$ cat config.mk
export PLATFORM = ihp-sg13g2
export DESIGN_NAME = vcss_axi_err_slv
export DESIGN_NICKNAME = d
export VERILOG_FILES = /design/src/rtl/vcss_err_pkg.sv /design/src/rtl/vcss_err_id_fifo.sv /design/src/rtl/vcss_axi_err_slv.sv
export SDC_FILE = /design/constraint.sdc
export NUM_CORES = 1
export LEC_CHECK = 0
export BUFFER_PORTS_ARGS = -buffer_cell sg13g2_buf_2
export CORE_ASPECT_RATIO = 0.75
export CORE_UTILIZATION = 30
export CTS_CLUSTER_SIZE = 7
export DETAILED_ROUTE_END_ITERATION = 12
export PLACE_DENSITY = 0.62
export SETUP_SLACK_MARGIN = 0.1
export SLEW_MARGIN = 20
export SYNTH_ARGS = -nofsm -noshare
export SYNTH_HDL_FRONTEND = slang
export SYNTH_SLANG_ARGS = --single-unit
$ cat constraint.sdc
create_clock -name clk_i -period 1.45 [get_ports clk_i]
set_input_delay 0.145 -clock clk_i [delete_from_list [all_inputs] [get_ports clk_i]]
set_output_delay 0.145 -clock clk_i [all_outputs]
set_load 0.02 [all_outputs]
$ cat src/rtl/vcss_err_pkg.sv
// ---------------------------------------------------------------------------
// vcss_err_pkg
//   Shared definitions for the vcss AXI4 error responder:
//     RESP_DECERR / RESP_SLVERR  AXI response codes
//     r_state_e                  read-channel FSM states
//     ERR_CNT_W                  width of the error transaction counter
//     sat_add()                  saturating add of 0..2 completions to the counter
// ---------------------------------------------------------------------------
package vcss_err_pkg;

  localparam logic [1:0] RESP_DECERR = 2'b11;
  localparam logic [1:0] RESP_SLVERR = 2'b10;

  localparam int unsigned ERR_CNT_W = 16;

  typedef enum logic [0:0] {
    R_IDLE  = 1'b0,
    R_BURST = 1'b1
  } r_state_e;

  // Adds 0, 1 or 2 completions and clamps at all-ones instead of wrapping.
  function automatic logic [ERR_CNT_W-1:0] sat_add(
    input logic [ERR_CNT_W-1:0] cnt,
    input logic [1:0]           inc
  );
    logic [ERR_CNT_W:0] sum;
    sum = {1'b0, cnt} + {{(ERR_CNT_W-1){1'b0}}, inc};
    if (sum[ERR_CNT_W]) begin
      sat_add = {ERR_CNT_W{1'b1}};
    end else begin
      sat_add = sum[ERR_CNT_W-1:0];
    end
  endfunction

endpackage

$ cat src/rtl/vcss_err_id_fifo.sv
// ---------------------------------------------------------------------------
// vcss_err_id_fifo
//   Small FIFO holding AW IDs that are waiting for their W burst to finish.
//   Pointers carry one extra wrap bit so full and empty are distinguishable
//   without a separate occupancy counter.
// Ports
//   clk_i, rst_ni   clock, asynchronous active-low reset (FIFO empties)
//   push_i          write push_id_i (ignored while full)
//   push_id_i       ID to store
//   pop_i           drop head entry (ignored while empty)
//   pop_id_o        ID at the head of the FIFO
//   full_o, empty_o occupancy flags
// ---------------------------------------------------------------------------
module vcss_err_id_fifo #(
  parameter int unsigned ID_W  = 9,
  parameter int unsigned DEPTH = 4
) (
  input  logic            clk_i,
  input  logic            rst_ni,
  input  logic            push_i,
  input  logic [ID_W-1:0] push_id_i,
  input  logic            pop_i,
  output logic [ID_W-1:0] pop_id_o,
  output logic            full_o,
  output logic            empty_o
);

  localparam int unsigned PTR_W = $clog2(DEPTH) + 1;
  localparam int unsigned IDX_W = PTR_W - 1;

  logic [ID_W-1:0]  mem_r [DEPTH];
  logic [PTR_W-1:0] wr_ptr_r;
  logic [PTR_W-1:0] rd_ptr_r;
  logic             full_s;
  logic             empty_s;
  logic             push_ok_s;
  logic             pop_ok_s;

  // Same index with opposite wrap bit means the writer lapped the reader.
  assign full_s    = (wr_ptr_r[PTR_W-1] != rd_ptr_r[PTR_W-1]) &&
                     (wr_ptr_r[IDX_W-1:0] == rd_ptr_r[IDX_W-1:0]);
  assign empty_s   = (wr_ptr_r == rd_ptr_r);
  assign push_ok_s = push_i && !full_s;
  assign pop_ok_s  = pop_i && !empty_s;

  assign full_o   = full_s;
  assign empty_o  = empty_s;
  assign pop_id_o = mem_r[rd_ptr_r[IDX_W-1:0]];

  // Pointer update; push and pop in one cycle leave occupancy unchanged.
  always_ff @(posedge clk_i or negedge rst_ni) begin
    if (!rst_ni) begin
      wr_ptr_r <= {PTR_W{1'b0}};
      rd_ptr_r <= {PTR_W{1'b0}};
    end else begin
      if (push_ok_s) begin
        wr_ptr_r <= wr_ptr_r + PTR_W'(1);
      end
      if (pop_ok_s) begin
        rd_ptr_r <= rd_ptr_r + PTR_W'(1);
      end
    end
  end

  // ID storage, cleared on reset so the head never shows stale data.
  always_ff @(posedge clk_i or negedge rst_ni) begin
    if (!rst_ni) begin
      for (int i = 0; i < int'(DEPTH); i++) begin
        mem_r[i] <= {ID_W{1'b0}};
      end
    end else if (push_ok_s) begin
      mem_r[wr_ptr_r[IDX_W-1:0]] <= push_id_i;
    end
  end

endmodule

$ cat src/rtl/vcss_axi_err_slv.sv
// ---------------------------------------------------------------------------
// vcss_axi_err_slv
//   AXI4 slave that answers every transaction with an error response. It sits
//   behind an unpopulated vcss slave port so masters never hang: write bursts
//   are drained and answered on B, read bursts return the full number of beats
//   with a fixed data pattern and correct RLAST.
//
// Optional feature (macro VCSS_ERR_SLV_CNT_EN):
//   defined   -> err_cnt_o counts completed B and R bursts, saturating at FFFF
//   undefined -> err_cnt_o is tied to zero and no counter is built
//
// Ports
//   clk_i, rst_ni                      clock, asynchronous active-low reset
//   aw_* / aw_ready_o                  write address (ID kept, addr/len ignored)
//   w_* / w_ready_o                    write data (discarded, WLAST ends burst)
//   b_id_o, b_resp_o, b_valid_o, b_ready_i   write response
//   ar_* / ar_ready_o                  read address (ID and len used)
//   r_id_o, r_data_o, r_resp_o, r_last_o, r_valid_o, r_ready_i  read data
//   err_cnt_o                          error transaction counter
// ---------------------------------------------------------------------------
module vcss_axi_err_slv
  import vcss_err_pkg::*;
#(
  parameter int unsigned ID_W      = 9,
  parameter int unsigned ADDR_W    = 32,
  parameter int unsigned DATA_W    = 64,
  parameter int unsigned AW_DEPTH  = 4,
  parameter logic [1:0]  RESP      = RESP_DECERR,
  parameter logic [63:0] RDATA_PAT = 64'hBADC_AB1E_BADC_AB1E
) (
  input  logic                  clk_i,
  input  logic                  rst_ni,
  // write address
  input  logic [ID_W-1:0]       aw_id_i,
  input  logic [ADDR_W-1:0]     aw_addr_i,
  input  logic [7:0]            aw_len_i,
  input  logic                  aw_valid_i,
  output logic                  aw_ready_o,
  // write data
  input  logic [DATA_W-1:0]     w_data_i,
  input  logic [DATA_W/8-1:0]   w_strb_i,
  input  logic                  w_last_i,
  input  logic                  w_valid_i,
  output logic                  w_ready_o,
  // write response
  output logic [ID_W-1:0]       b_id_o,
  output logic [1:0]            b_resp_o,
  output logic                  b_valid_o,
  input  logic                  b_ready_i,
  // read address
  input  logic [ID_W-1:0]       ar_id_i,
  input  logic [ADDR_W-1:0]     ar_addr_i,
  input  logic [7:0]            ar_len_i,
  input  logic                  ar_valid_i,
  output logic                  ar_ready_o,
  // read data
  output logic [ID_W-1:0]       r_id_o,
  output logic [DATA_W-1:0]     r_data_o,
  output logic [1:0]            r_resp_o,
  output logic                  r_last_o,
  output logic                  r_valid_o,
  input  logic                  r_ready_i,
  // status
  output logic [ERR_CNT_W-1:0]  err_cnt_o
);

  // Repeat the 64-bit pattern across the data bus (truncates when narrower).
  function automatic logic [DATA_W-1:0] rep_pat(input logic [63:0] pat);
    for (int i = 0; i < int'(DATA_W); i++) begin
      rep_pat[i] = pat[i % 64];
    end
  endfunction

  localparam logic [DATA_W-1:0] RDATA_FULL = rep_pat(RDATA_PAT);

  // -------------------------------------------------------------------------
  // Common
  // -------------------------------------------------------------------------
  // Keeps every ready low while reset is asserted and for the first cycle after.
  logic rdy_en_r;

  // Address, data and strobes are accepted but never looked at.
  logic unused_in_s;
  assign unused_in_s = ^{aw_addr_i, aw_len_i, w_data_i, w_strb_i, ar_addr_i};

  // Ready enable comes up one cycle after reset is released.
  always_ff @(posedge clk_i or negedge rst_ni) begin
    if (!rst_ni) begin
      rdy_en_r <= 1'b0;
    end else begin
      rdy_en_r <= 1'b1;
    end
  end

  // -------------------------------------------------------------------------
  // Write path
  // -------------------------------------------------------------------------
  logic            fifo_full_s;
  logic            fifo_empty_s;
  logic [ID_W-1:0] fifo_head_s;
  logic            aw_ready_s;
  logic            w_ready_s;
  logic            aw_hs_s;
  logic            w_last_hs_s;
  logic            b_hs_s;
  logic            b_valid_r;
  logic [ID_W-1:0] b_id_r;

  // No pop bypass: a full FIFO refuses AW even if WLAST pops this cycle.
  assign aw_ready_s  = rdy_en_r && !fifo_full_s;
  // W waits for a buffered AW and for the previous B to leave, keeping B in AW order.
  assign w_ready_s   = !fifo_empty_s && !b_valid_r;
  assign aw_hs_s     = aw_valid_i && aw_ready_s;
  assign w_last_hs_s = w_valid_i && w_ready_s && w_last_i;
  assign b_hs_s      = b_valid_r && b_ready_i;

  vcss_err_id_fifo #(
    .ID_W  (ID_W),
    .DEPTH (AW_DEPTH)
  ) u_id_fifo (
    .clk_i     (clk_i),
    .rst_ni    (rst_ni),
    .push_i    (aw_hs_s),
    .push_id_i (aw_id_i),
    .pop_i     (w_last_hs_s),
    .pop_id_o  (fifo_head_s),
    .full_o    (fifo_full_s),
    .empty_o   (fifo_empty_s)
  );

  // B response register: loaded by WLAST, held until the master takes it.
  always_ff @(posedge clk_i or negedge rst_ni) begin
    if (!rst_ni) begin
      b_valid_r <= 1'b0;
      b_id_r    <= {ID_W{1'b0}};
    end else if (w_last_hs_s) begin
      b_valid_r <= 1'b1;
      b_id_r    <= fifo_head_s;
    end else if (b_hs_s) begin
      b_valid_r <= 1'b0;
    end
  end

  assign aw_ready_o = aw_ready_s;
  assign w_ready_o  = w_ready_s;
  assign b_valid_o  = b_valid_r;
  assign b_id_o     = b_id_r;
  assign b_resp_o   = RESP;

  // -------------------------------------------------------------------------
  // Read path
  // -------------------------------------------------------------------------
  r_state_e        r_state_r;
  r_state_e        r_state_s;
  logic [ID_W-1:0] r_id_r;
  logic [ID_W-1:0] r_id_s;
  logic [7:0]      r_len_r;
  logic [7:0]      r_len_s;
  logic [7:0]      r_cnt_r;
  logic [7:0]      r_cnt_s;
  logic            ar_ready_s;
  logic            r_valid_s;
  logic            r_last_s;

  // Read FSM registers.
  always_ff @(posedge clk_i or negedge rst_ni) begin
    if (!rst_ni) begin
      r_state_r <= R_IDLE;
      r_id_r    <= {ID_W{1'b0}};
      r_len_r   <= 8'd0;
      r_cnt_r   <= 8'd0;
    end else begin
      r_state_r <= r_state_s;
      r_id_r    <= r_id_s;
      r_len_r   <= r_len_s;
      r_cnt_r   <= r_cnt_s;
    end
  end

  // Read FSM next state and channel outputs.
  always_comb begin
    r_state_s  = r_state_r;
    r_id_s     = r_id_r;
    r_len_s    = r_len_r;
    r_cnt_s    = r_cnt_r;
    ar_ready_s = 1'b0;
    r_valid_s  = 1'b0;
    r_last_s   = 1'b0;
    case (r_state_r)
      R_IDLE: begin
        ar_ready_s = rdy_en_r;
        if (ar_valid_i && rdy_en_r) begin
          r_state_s = R_BURST;
          r_id_s    = ar_id_i;
          r_len_s   = ar_len_i;
          r_cnt_s   = 8'd0;
        end else begin
          r_state_s = R_IDLE;
        end
      end
      R_BURST: begin
        r_valid_s = 1'b1;
        r_last_s  = (r_cnt_r == r_len_r);
        if (r_ready_i) begin
          if (r_last_s) begin
            r_state_s = R_IDLE;
          end else begin
            // Last beat leaves the counter alone, so len=255 never wraps it.
            r_cnt_s = r_cnt_r + 8'd1;
          end
        end else begin
          r_state_s = R_BURST;
        end
      end
      default: begin
        r_state_s = R_IDLE;
      end
    endcase
  end

  assign ar_ready_o = ar_ready_s;
  assign r_valid_o  = r_valid_s;
  assign r_last_o   = r_last_s;
  assign r_id_o     = r_id_r;
  assign r_data_o   = RDATA_FULL;
  assign r_resp_o   = RESP;

  // -------------------------------------------------------------------------
  // Error transaction counter
  // -------------------------------------------------------------------------
`ifdef VCSS_ERR_SLV_CNT_EN
  logic                 r_done_s;
  logic [1:0]           err_inc_s;
  logic [ERR_CNT_W-1:0] err_cnt_r;

  assign r_done_s  = r_valid_s && r_ready_i && r_last_s;
  assign err_inc_s = {1'b0, b_hs_s} + {1'b0, r_done_s};

  // Counts finished B and R bursts; both in one cycle add two.
  always_ff @(posedge clk_i or negedge rst_ni) begin
    if (!rst_ni) begin
      err_cnt_r <= {ERR_CNT_W{1'b0}};
    end else begin
      err_cnt_r <= sat_add(err_cnt_r, err_inc_s);
    end
  end

  assign err_cnt_o = err_cnt_r;
`else
  assign err_cnt_o = {ERR_CNT_W{1'b0}};
`endif

endmodule
==> results of run 1 <==
[timing repair]
| item | CTS | global route |
|---|---|---|
| hold endpoints to repair | 0 | 0 |
| setup endpoints to repair | 0 | 2 |
| setup buffers | 0 | 1 |
| resized for setup | 0 | 3 |
[routing by layer]
layer | vias up | global-route usage [%]
Metal5 | - | 0
Metal4 | 0 | 0
Metal3 | 16 | 8.424
Metal2 | 1090 | 11.08
Metal1 | 1267 | -
[sequential cells by signal, summed over array words and instances (netlist names)]
signal and flops:
rdy_en_r 1, r_state_r 1, b_valid_o 1, u_id_fifo.wr_ptr_r 3, r_id_o 9, u_id_fifo.mem_r 36, u_id_fifo.rd_ptr_r 3, b_id_o 9
r_len_r 8, r_cnt_r 8
[through the flow]
| stage | setup slack (ns) | hold WS (ns) | instances | power, W | area (µm²) |
|---|---|---|---|---|---|
| final | 0.1827 | 0.05019 | 438 | 0.009487 | 8517 |
| after global routing | 0.1046 | 0.03125 | 438 | 0.009905 | 8517 |
| after CTS | 0.1007 | 0.03481 | 437 | 0.009533 | 8504 |
| after detailed placement | 0.2048 | 0.3090 | 419 | 0.007187 | 7749 |
| after global placement | 0.2545 | 0.2944 | 419 | 0.007120 | 7749 |
| after floorplan | 0.4218 | 0.2420 | 425 | 0.006555 | 7724 |
[cell families after synthesis]
group | share of synthesized area, %
compound gates | 2.166
xor+xnor | 3.669
buf+inv | 11.54
flops | 54.34
mux | 22.65
other cells | 0.2038
simple gates | 5.427
[cells in the mapped netlist (all sizes together)]
cell,number,share of area (%)
a21oi,8,1.0
and2,4,0.51
and3,1,0.18
and4,2,0.41
buf,98,11
dfrbpq,79,54
inv,9,0.69
mux2,70,18
mux4,9,4.8
nand2,4,0.41
nand2b,2,0.25
nand3,3,0.38
nand4,7,1.1
nor2,5,0.51
nor2b,4,0.51
nor3,5,0.74
nor4,3,0.46
o21ai,9,1.1
tiehi,1,0.10
tielo,1,0.10
xnor2,14,2.9
xor2,4,0.82
[power breakdown]
part	internal, W	total, W	switching [W]
Combinational	0.00132	0.00234	0.00101
Sequential	0.00439	0.00482	0.000430
Clock	0.00165	0.00233	0.000681
Total	0.00736	0.00949	0.00213
[path summary, 6_finish.rpt]
path                       slack, ns                              start  depth (start not counted)                                end
hold / removal                  0.05                        ar_len_i[5]                          2             r_len_r[5]$_DFFE_PN0P_
hold reg to reg                 0.31  u_id_fifo.wr_ptr_r[1]$_DFFE_PN0P_                          1  u_id_fifo.wr_ptr_r[1]$_DFFE_PN0P_
min in group asynchronous       0.09                             rst_ni                          1              b_valid_o$_DFFE_PN0P_
max in group asynchronous       0.88                             rst_ni                          3                r_state_r$_DFF_PN0_
setup reg to reg                0.24                 rdy_en_r$_DFF_PN0_                          4              r_id_o[4]$_DFFE_PN0P_
setup / recovery                0.18             r_cnt_r[0]$_DFFE_PN0P_                          5                           r_last_o
[area by class of cell]
class / count / area (µm²)
clock buffer: 17 / 749.3
clock inverter: 1 / 5.443
fill: 1399 / 14310
inverter: 9 / 48.99
multi-input combinational: 154 / 2415
sequential: 79 / 3874
tie: 85 / 616.9
timing repair buffer: 93 / 807.4
==> flow_summary_export.csv, run 1 <==
group,metric,value,unit
critical_path,cp.required,1.31,ns
timing,fmax,0.7890,GHz
detailed_routing,via_count,2373,
timing,rsz0062_at_grt,"false",
critical_path,path_class,"reg -> out",
critical_path,worst_path_max_delay_cell,"dfrbpq_1",
global_route,grt_pass1_vias,2720,
finish,final_common_cell,"dfrbpq_1",
global_route,grt_usage,4.819,%
timing,slew_viol_final,0,
detailed_routing,ant_nets,0,
hold_path,hold_path_class,"in -> reg",
finish,drive_above_1_share,18.95,%
power,vdd_drop_max,9086,µV
floorplanning,die_h,168.4,µm
timing,fin_tns_setup,0,ns
clocking,numCtsBuffers,17,
clocking,clk_pin_slew_worst_paths,0.03,ns
floorplanning,die_area,35860,µm²
clocking,clockBufferDepth,2,
outcome,failed_checks,"fanout limit",
floorplanning,floorplan.initialDensity,31.20,%
clocking,hold_buffers,0,
place,hpwl,10640,µm
clocking,cts_tree,"done",
floorplanning,taps,0,
clocking,clock_latency,0.29,ns
synthesis,syn_inst,342,
detailed_routing,via_per_inst,5.418,
synthesis,yosys_warnings,1,
detailed_routing,dr_wl_metal3,6228,µm
floorplanning,rows,34,
detailed_routing,metal2_length,6711,µm
finish,area.growth.synth_to_final,19.59,%
critical_path,critPathTopFamily,"buffers and inverters",
global_route,antenna_found_initial,0,
global_route,grt_max_degree,17,
place,place_congestion,0.5538,
detailed_routing,drt-total-wl,13050,µm
floorplanning,core,22830,µm²
timing,drv_fanout,1,
finish,nets,617,
clocking,clock_sinks,79,
detailed_routing,drc_errors,0,
synthesis,syn_area_per_cell,20.82,µm²
floorplanning,die_x,212.9,µm
clocking,clockRootBuffer,"buf_8",
critical_path,endpoint_kind,"output port",
critical_path,path_max_fanout,6,
timing,skew,0.003967,ns
power,power_density,1114,nW/µm²
global_route,grt_pass1_wl,19590,µm
timing,setup_violations,0,
finish,layout_common_cells,"dfrbpq_1 (77), mux2_1 (70), buf_2 (60)",
timing,period_needed,1.267,ns
synthesis,syn_area,7122,µm²
timing,max_slew.worst_pin.slew,0.3520,ns
finish,fin_util,37.31,%
outcome,outcome,"finished, violations left",
place,numPortBuffers,57,
detailed_routing,drtPass1Iterations,4,
job,max_cap_violations,0,
detailed_routing,route.metal4.wl,112,µm
critical_path,cpPeakStageDelay,0.22,ns
timing,layout_worst_path_cycle_share,87.40,%
detailed_routing,routedWlPerCell,29.80,µm
critical_path,cp.arrival,1.12,ns
global_route,grt-ovfl-total,0,
critical_path,setup.worst_path.start_class,"register",
detailed_routing,drt-initial-drc-count,102,
detailed_routing,top_layer,"Metal4",
floorplanning,pin_count,286,
synthesis,yosysSeqAreaShare,54.34,%
clocking,htreeDepth,4,
power,p_leak,952.1,nW
critical_path,crit_top_cell,"buf_2",
synthesis,ys_types,26,
critical_path,crit_buf_inv,2,
critical_path,path_cells,"xnor2_1 > nand4_1 > buf_2 > nor3_1 > buf_2",
synthesis,ys_seq_elements,79,
timing,slew_headroom,85.96,%
timing,hold_viol_final,0,
finish,antenna_cells,0,
Note: power is estimated with default switching activity, not from simulation.
==> inputs of run 2 (changes only) <==
--- a/config.mk
+++ b/config.mk
@@ -6,7 +6,6 @@
 export NUM_CORES = 1
 export LEC_CHECK = 0
 export BUFFER_PORTS_ARGS = -buffer_cell sg13g2_buf_2
-export CORE_ASPECT_RATIO = 0.75
 export CORE_UTILIZATION = 30
 export CTS_CLUSTER_SIZE = 7
 export DETAILED_ROUTE_END_ITERATION = 12
==> run 2 against run 1 <==
The run still ends with fanout limit unresolved. First-iteration DRC count increased by 26%. Sequential share of layout area decreased by 0.18 points. Final cell count increased by 0.46%. Worst setup slack got worse by 0.059 ns. Die area decreased by 0.31%. Clock skew increased by 0.0040 ns. Global-route usage increased by 0.18 points. Register-to-register slack got worse by 0.02 ns. Critical endpoint unchanged. Largest power group unchanged.
==> flow_summary_export.csv, run 2 (synthesis gave the netlist of run 1 again) <==
group,metric,value,unit
finish,nFillCells,1416,
global_route,grt-ovfl-total,0,
floorplanning,pin_count,286,
global_route,grt_pass1_wl,19820,µm
timing,slew_headroom,84.93,%
power,power_frac_comb,25.0,%
clocking,numCtsBuffers,17,
detailed_routing,drt-total-wl,13140,µm
floorplanning,die_h,189.1,µm
timing,layout_worst_path_cycle_share,91.48,%
place,place_congestion,0.6249,
clocking,clock_latency,0.29,ns
critical_path,setup.worst_path.start_class,"register",
timing,fin_ws,0.1235,ns
timing,drv_fanout,1,
outcome,outcome,"finished, violations left",
critical_path,cp.arrival,1.18,ns
floorplanning,floorplan.initialDensity,30.66,%
timing,hold_viol_final,0,
outcome,failed_checks,"fanout limit",
place,dp_worst_setup_slack,0.08230,ns
timing,skew,0.007999,ns
critical_path,path_cells,"xnor2_1 > nand4_1 > buf_4 > nor3_1 > buf_2",
detailed_routing,route.metal4.wl,129,µm
finish,final_common_cell,"dfrbpq_1",
finish,final_area,8559,µm²
finish,area.growth.synth_to_final,20.18,%
job,max_cap_violations,0,
floorplanning,rows,40,
power,p_switching,0.002151,W
timing,max_slew.worst_pin.slew,0.3778,ns
power,p_sw_share,22.54,%
power,power_density,1115,nW/µm²
place,place_inst,418,
critical_path,cpPeakStageDelay,0.21,ns
power,power_frac_clock,24.6,%
clocking,clock_sinks,79,
finish,drive_above_1_share,20.45,%
clocking,clockRootBuffer,"buf_8",
global_route,antenna_found_initial,0,
clocking,clk_pin_slew_worst_paths,0.03,ns
finish,stdcell_count,440,
detailed_routing,drc_errors,0,
global_route,top_usage_layer,"Metal2",
finish,largest_register_ffs,36,
global_route,grt_use_metal2,11.45,%
finish,top_register,"u_id_fifo.mem_r",
global_route,grtUsagemetal3,8.796,%
timing,fmax,0.7539,GHz
detailed_routing,drtPass1Iterations,6,
global_route,grt_pass1_vias,2758,
critical_path,cp.required,1.31,ns
detailed_routing,routedWlPerCell,29.86,µm
finish,nets,619,
global_route,grt_usage,5.001,%
timing,setup_violations,0,
clocking,htreeDepth,4,
critical_path,path_max_fanout,6,
floorplanning,core,23220,µm²
power,vdd_drop_max,7577,µV
global_route,grt_max_degree,17,
detailed_routing,dr_wl_metal3,6606,µm
place,numPortBuffers,57,
power,pwr-share-seq,50.4,%
detailed_routing,drt-initial-drc-count,129,
timing,slew_viol_final,0,
critical_path,path_class,"reg -> out",
detailed_routing,via_count,2406,
floorplanning,die_x,189.1,µm
clocking,clockBufferDepth,2,
place,hpwl,10490,µm
power,p_leak,977.9,nW
finish,antenna_cells,0,
place,place_area,7751,µm²
power,p_int,0.007390,W
clocking,cts_tree,"done",
critical_path,worst_path_max_delay_cell,"dfrbpq_1",
timing,rsz0062_at_grt,"true",
timing,fin_tns_setup,0,ns
finish,layout_common_cells,"dfrbpq_1 (75), mux2_1 (70), buf_2 (60)",
floorplanning,die_area,35750,µm²
detailed_routing,metal2_length,6402,µm
detailed_routing,via_per_inst,5.468,
floorplanning,taps,0,
critical_path,endpoint_kind,"output port",
hold_path,hold_path_class,"in -> reg",
detailed_routing,ant_nets,0,
power,finalPower,0.009542,W
global_route,grt_util_metal4,0,%
timing,period_needed,1.326,ns
==> run 2: cell count changes in the layout (fill, tap and decap cells not counted), sizes merged <==
cell,change
buf,+2
==> run 2: final timing paths <==
kind	depth (start not counted)	slack, ns	start	to
max in group asynchronous	3	0.87	rst_ni	u_id_fifo.mem_r[34]$_DFFE_PN0P_
hold reg to reg	1	0.31	u_id_fifo.rd_ptr_r[2]$_DFFE_PN0P_	u_id_fifo.rd_ptr_r[2]$_DFFE_PN0P_
hold / removal	2	0.05	ar_len_i[6]	r_len_r[6]$_DFFE_PN0P_
setup / recovery	5	0.12	r_cnt_r[5]$_DFFE_PN0P_	r_last_o
setup reg to reg	6	0.22	u_id_fifo.wr_ptr_r[1]$_DFFE_PN0P_	u_id_fifo.mem_r[28]$_DFFE_PN0P_
min in group asynchronous	1	0.12	rst_ni	u_id_fifo.rd_ptr_r[1]$_DFFE_PN0P_
==> run 2: timing repair <==
action / 4_1_cts / 5_1_grt
pin swaps: 1 / 3
resized for setup: 2 / 6
gates cloned: 0 / 0
hold buffers: 0 / 0
setup endpoints to repair: 6 / 13
setup buffers: 1 / 3
==> run 2: layout make-up <==
cell class              count  area [µm²]  area share (%)
flip-flops and latches     79        3877           45.30
multi-input cells         154        2419           28.26
repair buffers             95       841.9           9.837
clock buffers              17       749.3           8.756
inverters                   9       48.99          0.5724
clock inverters             1       5.443         0.06360
tie cells                  85       616.9           7.208
==> run 2: critical path: cells and delay by family, from the launching register on <==
kind                   cells  cell delay (ns)
AND/OR/NAND/NOR            2             0.30
buffers and inverters      2             0.28
flip-flops                 1             0.21
XOR/XNOR                   1             0.11
==> run 2: power by group through the flow <==
stage | Sequential, W | Combinational [W] | Clock, W
final | 0.00481 | 0.00239 | 0.00235
after global routing | 0.00491 | 0.00261 | 0.00247
after CTS | 0.00481 | 0.00237 | 0.00239
after detailed placement | 0.00484 | 0.00234 | 0
after global placement | 0.00481 | 0.00231 | 0
after floorplan | 0.00485 | 0.00170 | 0
==> run 2: through the flow <==
| stage | utilization [%] | hold WS [ns] |
|---|---|---|
| after global routing | 36.85 | 0.02836 |
| after detailed placement | 33.38 | 0.2998 |
| final | 36.85 | 0.04686 |
| after global placement | 33.38 | 0.2955 |
| after floorplan | - | 0.2420 |
| after CTS | 36.68 | 0.03366 |
==> run 2: per-layer routing <==
layer,up-vias,part of all wire (%)
Metal5,-,0
Metal4,0,0.98
Metal3,29,50
Metal2,1103,49
Metal1,1274,-
==> inputs of run 3 (changes only) <==
--- a/config.mk
+++ b/config.mk
@@ -6,6 +6,7 @@
 export NUM_CORES = 1
 export LEC_CHECK = 0
 export BUFFER_PORTS_ARGS = -buffer_cell sg13g2_buf_2
+export CORE_MARGIN = 20
 export CORE_UTILIZATION = 30
 export CTS_CLUSTER_SIZE = 7
 export DETAILED_ROUTE_END_ITERATION = 12
==> constraint.sdc (replaced) <==
create_clock -name clk_i -period 1.4 [get_ports clk_i]
set_input_delay 0.14 -clock clk_i [delete_from_list [all_inputs] [get_ports clk_i]]
set_output_delay 0.14 -clock clk_i [all_outputs]
set_load 0.02 [all_outputs]
==> run 3 against run 2 <==
First-iteration DRC count down 50%. Final cell count up 0.23%. Critical path type unchanged. The run still ends with fanout limit unresolved. Highest routed layer unchanged. Sequential power up 4%. Critical endpoint unchanged. Largest cell class unchanged. Hold slack worse by 0.0037 ns. Clock skew up 0.00065 ns.
==> flow_summary_export.csv, run 3 (synthesis gave the netlist of run 1 again) <==
group,metric,value,unit
outcome,outcome,"finished, violations left",
outcome,failed_checks,"fanout limit",
clocking,htreeDepth,4,
detailed_routing,drtPass1Iterations,4,
clocking,clock_sinks,79,
hold_path,hold_path_class,"in -> reg",
timing,fmax,0.8094,GHz
place,numPortBuffers,57,
clocking,clk_pin_slew_worst_paths,0.03,ns
job,max_cap_violations,0,
finish,layout_common_cells,"dfrbpq_1 (77), mux2_1 (70), buf_2 (65)",
finish,regArea,3874,µm²
place,dp_worst_setup_slack,0.1961,ns
power,p_switching,0.002251,W
clocking,clockRootBuffer,"buf_8",
finish,drive_above_1_share,20.63,%
global_route,grt_max_degree,17,
detailed_routing,routedWlPerCell,30.83,µm
power,p_leak,977.2,nW
power,power_frac_clock,24.6,%
floorplanning,core,23220,µm²
finish,stdcell_count,441,
timing,drv_fanout,1,
place,place_inst,419,
power,pwr-share-seq,50.3,%
floorplanning,floorplan.initialDensity,30.66,%
clocking,clock_latency,0.29,ns
clocking,clockBufferDepth,2,
global_route,grt-ovfl-total,0,
floorplanning,taps,0,
floorplanning,die_x,194.1,µm
timing,setup_violations,0,
timing,rsz0062_at_grt,"true",
finish,multi_input_area,2422,µm²
clocking,cts_tree,"done",
global_route,grt_usage,4.938,%
timing,layout_worst_path_cycle_share,88.25,%
power,power_density,1154,nW/µm²
detailed_routing,drt-total-wl,13590,µm
timing,slew_headroom,87.16,%
timing,max_slew.worst_pin.slew,0.3219,ns
detailed_routing,drc_errors,0,
clocking,hold_buffers,0,
power,p_sw_share,22.71,%
place,place_congestion,0.6380,
finish,largest_register_ffs,36,
floorplanning,pin_count,286,
power,vdd_drop_max,6604,µV
floorplanning,rows,40,
timing,fin_ws,0.1645,ns
detailed_routing,via_count,2353,
finish,nFillCells,1416,
finish,final_common_cell,"dfrbpq_1",
critical_path,cp.arrival,1.10,ns
critical_path,path_max_fanout,4,
global_route,grt_pass1_vias,2771,
place,hpwl,10780,µm
finish,top_register,"u_id_fifo.mem_r",
detailed_routing,via_per_inst,5.336,
detailed_routing,ant_nets,0,
clocking,numCtsBuffers,17,
power,power_frac_comb,25.1,%
floorplanning,die_area,37660,µm²
critical_path,cp.required,1.26,ns
timing,slew_viol_final,0,
finish,nets,620,
power,p_int,0.007661,W
floorplanning,die_h,194.1,µm
finish,area.growth.synth_to_final,20.59,%
critical_path,endpoint_kind,"output port",
timing,fin_tns_setup,0,ns
critical_path,path_class,"reg -> out",
global_route,antenna_found_initial,0,
timing,period_needed,1.236,ns
detailed_routing,drt-initial-drc-count,65,
global_route,grt_pass1_wl,20260,µm
critical_path,setup.worst_path.start_class,"register",
finish,antenna_cells,0,
timing,skew,0.008652,ns
timing,hold_viol_final,0,
[run 3: cell types whose count changed in the layout (fill, tap and decap cells not counted)]
cell / previous run / this run
nor2b_1: 3 / 4
dfrbpq_2: 4 / 2
nor3_2: 1 / 2
nor2b_2: 1 / 0
buf_1: 29 / 27
buf_4: 6 / 1
dfrbpq_1: 75 / 77
nor3_1: 4 / 3
buf_2: 60 / 65
buf_8: 1 / 4
[run 3: final timing paths]
| kind | start | end | slack (ns) | depth (start not counted) |
|---|---|---|---|---|
| setup / recovery | r_cnt_r[2]$_DFFE_PN0P_ | r_last_o | 0.16 | 5 |
| hold / removal | ar_len_i[6] | r_len_r[6]$_DFFE_PN0P_ | 0.04 | 2 |
| setup reg to reg | u_id_fifo.wr_ptr_r[0]$_DFFE_PN0P_ | u_id_fifo.mem_r[15]$_DFFE_PN0P_ | 0.17 | 6 |
| hold reg to reg | u_id_fifo.rd_ptr_r[2]$_DFFE_PN0P_ | u_id_fifo.rd_ptr_r[2]$_DFFE_PN0P_ | 0.31 | 1 |
| max in group asynchronous | rst_ni | u_id_fifo.mem_r[8]$_DFFE_PN0P_ | 0.82 | 3 |
| min in group asynchronous | rst_ni | b_id_o[5]$_DFFE_PN0P_ | 0.08 | 1 |
[run 3: power by group through the flow]
stage | Sequential [W] | Clock (W) | Combinational [W]
6_report | 0.00498 | 0.00244 | 0.00249
4_1_cts | 0.00500 | 0.00248 | 0.00250
3_3_place_gp | 0.00497 | 0 | 0.00242
5_1_grt | 0.00508 | 0.00255 | 0.00271
3_5_place_dp | 0.00501 | 0 | 0.00245
2_1_floorplan | 0.00503 | 0 | 0.00176
[run 3: cell type report]
cell class / count / area share, %
clock buffers: 17 / 8.726
repair buffers: 96 / 10.14
clock inverters: 1 / 0.06338
tie cells: 85 / 7.184
multi-input cells: 154 / 28.21
inverters: 9 / 0.5705
flip-flops and latches: 79 / 45.11
[run 3: per-layer routing]
metal	up-vias	wire length [µm]	track usage, %
Metal5	-	0	0
Metal2	1061	6796	11.07
Metal1	1275	-	-
Metal4	0	58	0
Metal3	17	6739	8.877
[run 3: metrics by stage]
stage	cell area (µm²)	util, %	hold slack (ns)	total power (W)
after floorplan	7724	-	0.2370	0.006789
after global placement	7787	33.53	0.2973	0.007398
after detailed placement	7787	33.53	0.3052	0.007467
after CTS	8568	36.89	0.02934	0.009977
after global routing	8588	36.98	0.02774	0.01035
final	8588	36.98	0.04318	0.009914
[run 3: critical path: stages, from the launching register on]
cell	delay [ns]
dfrbpq_1	0.22
xnor2_1	0.11
nand4_1	0.14
buf_2	0.12
nor3_2	0.10
buf_2	0.12
[run 3: what timing repair did]
action / 4_1_cts / 5_1_grt
gates resized for setup: 2 / 4
setup endpoints to repair: 2 / 19
pin swaps: 2 / 7
setup buffers: 3 / 1
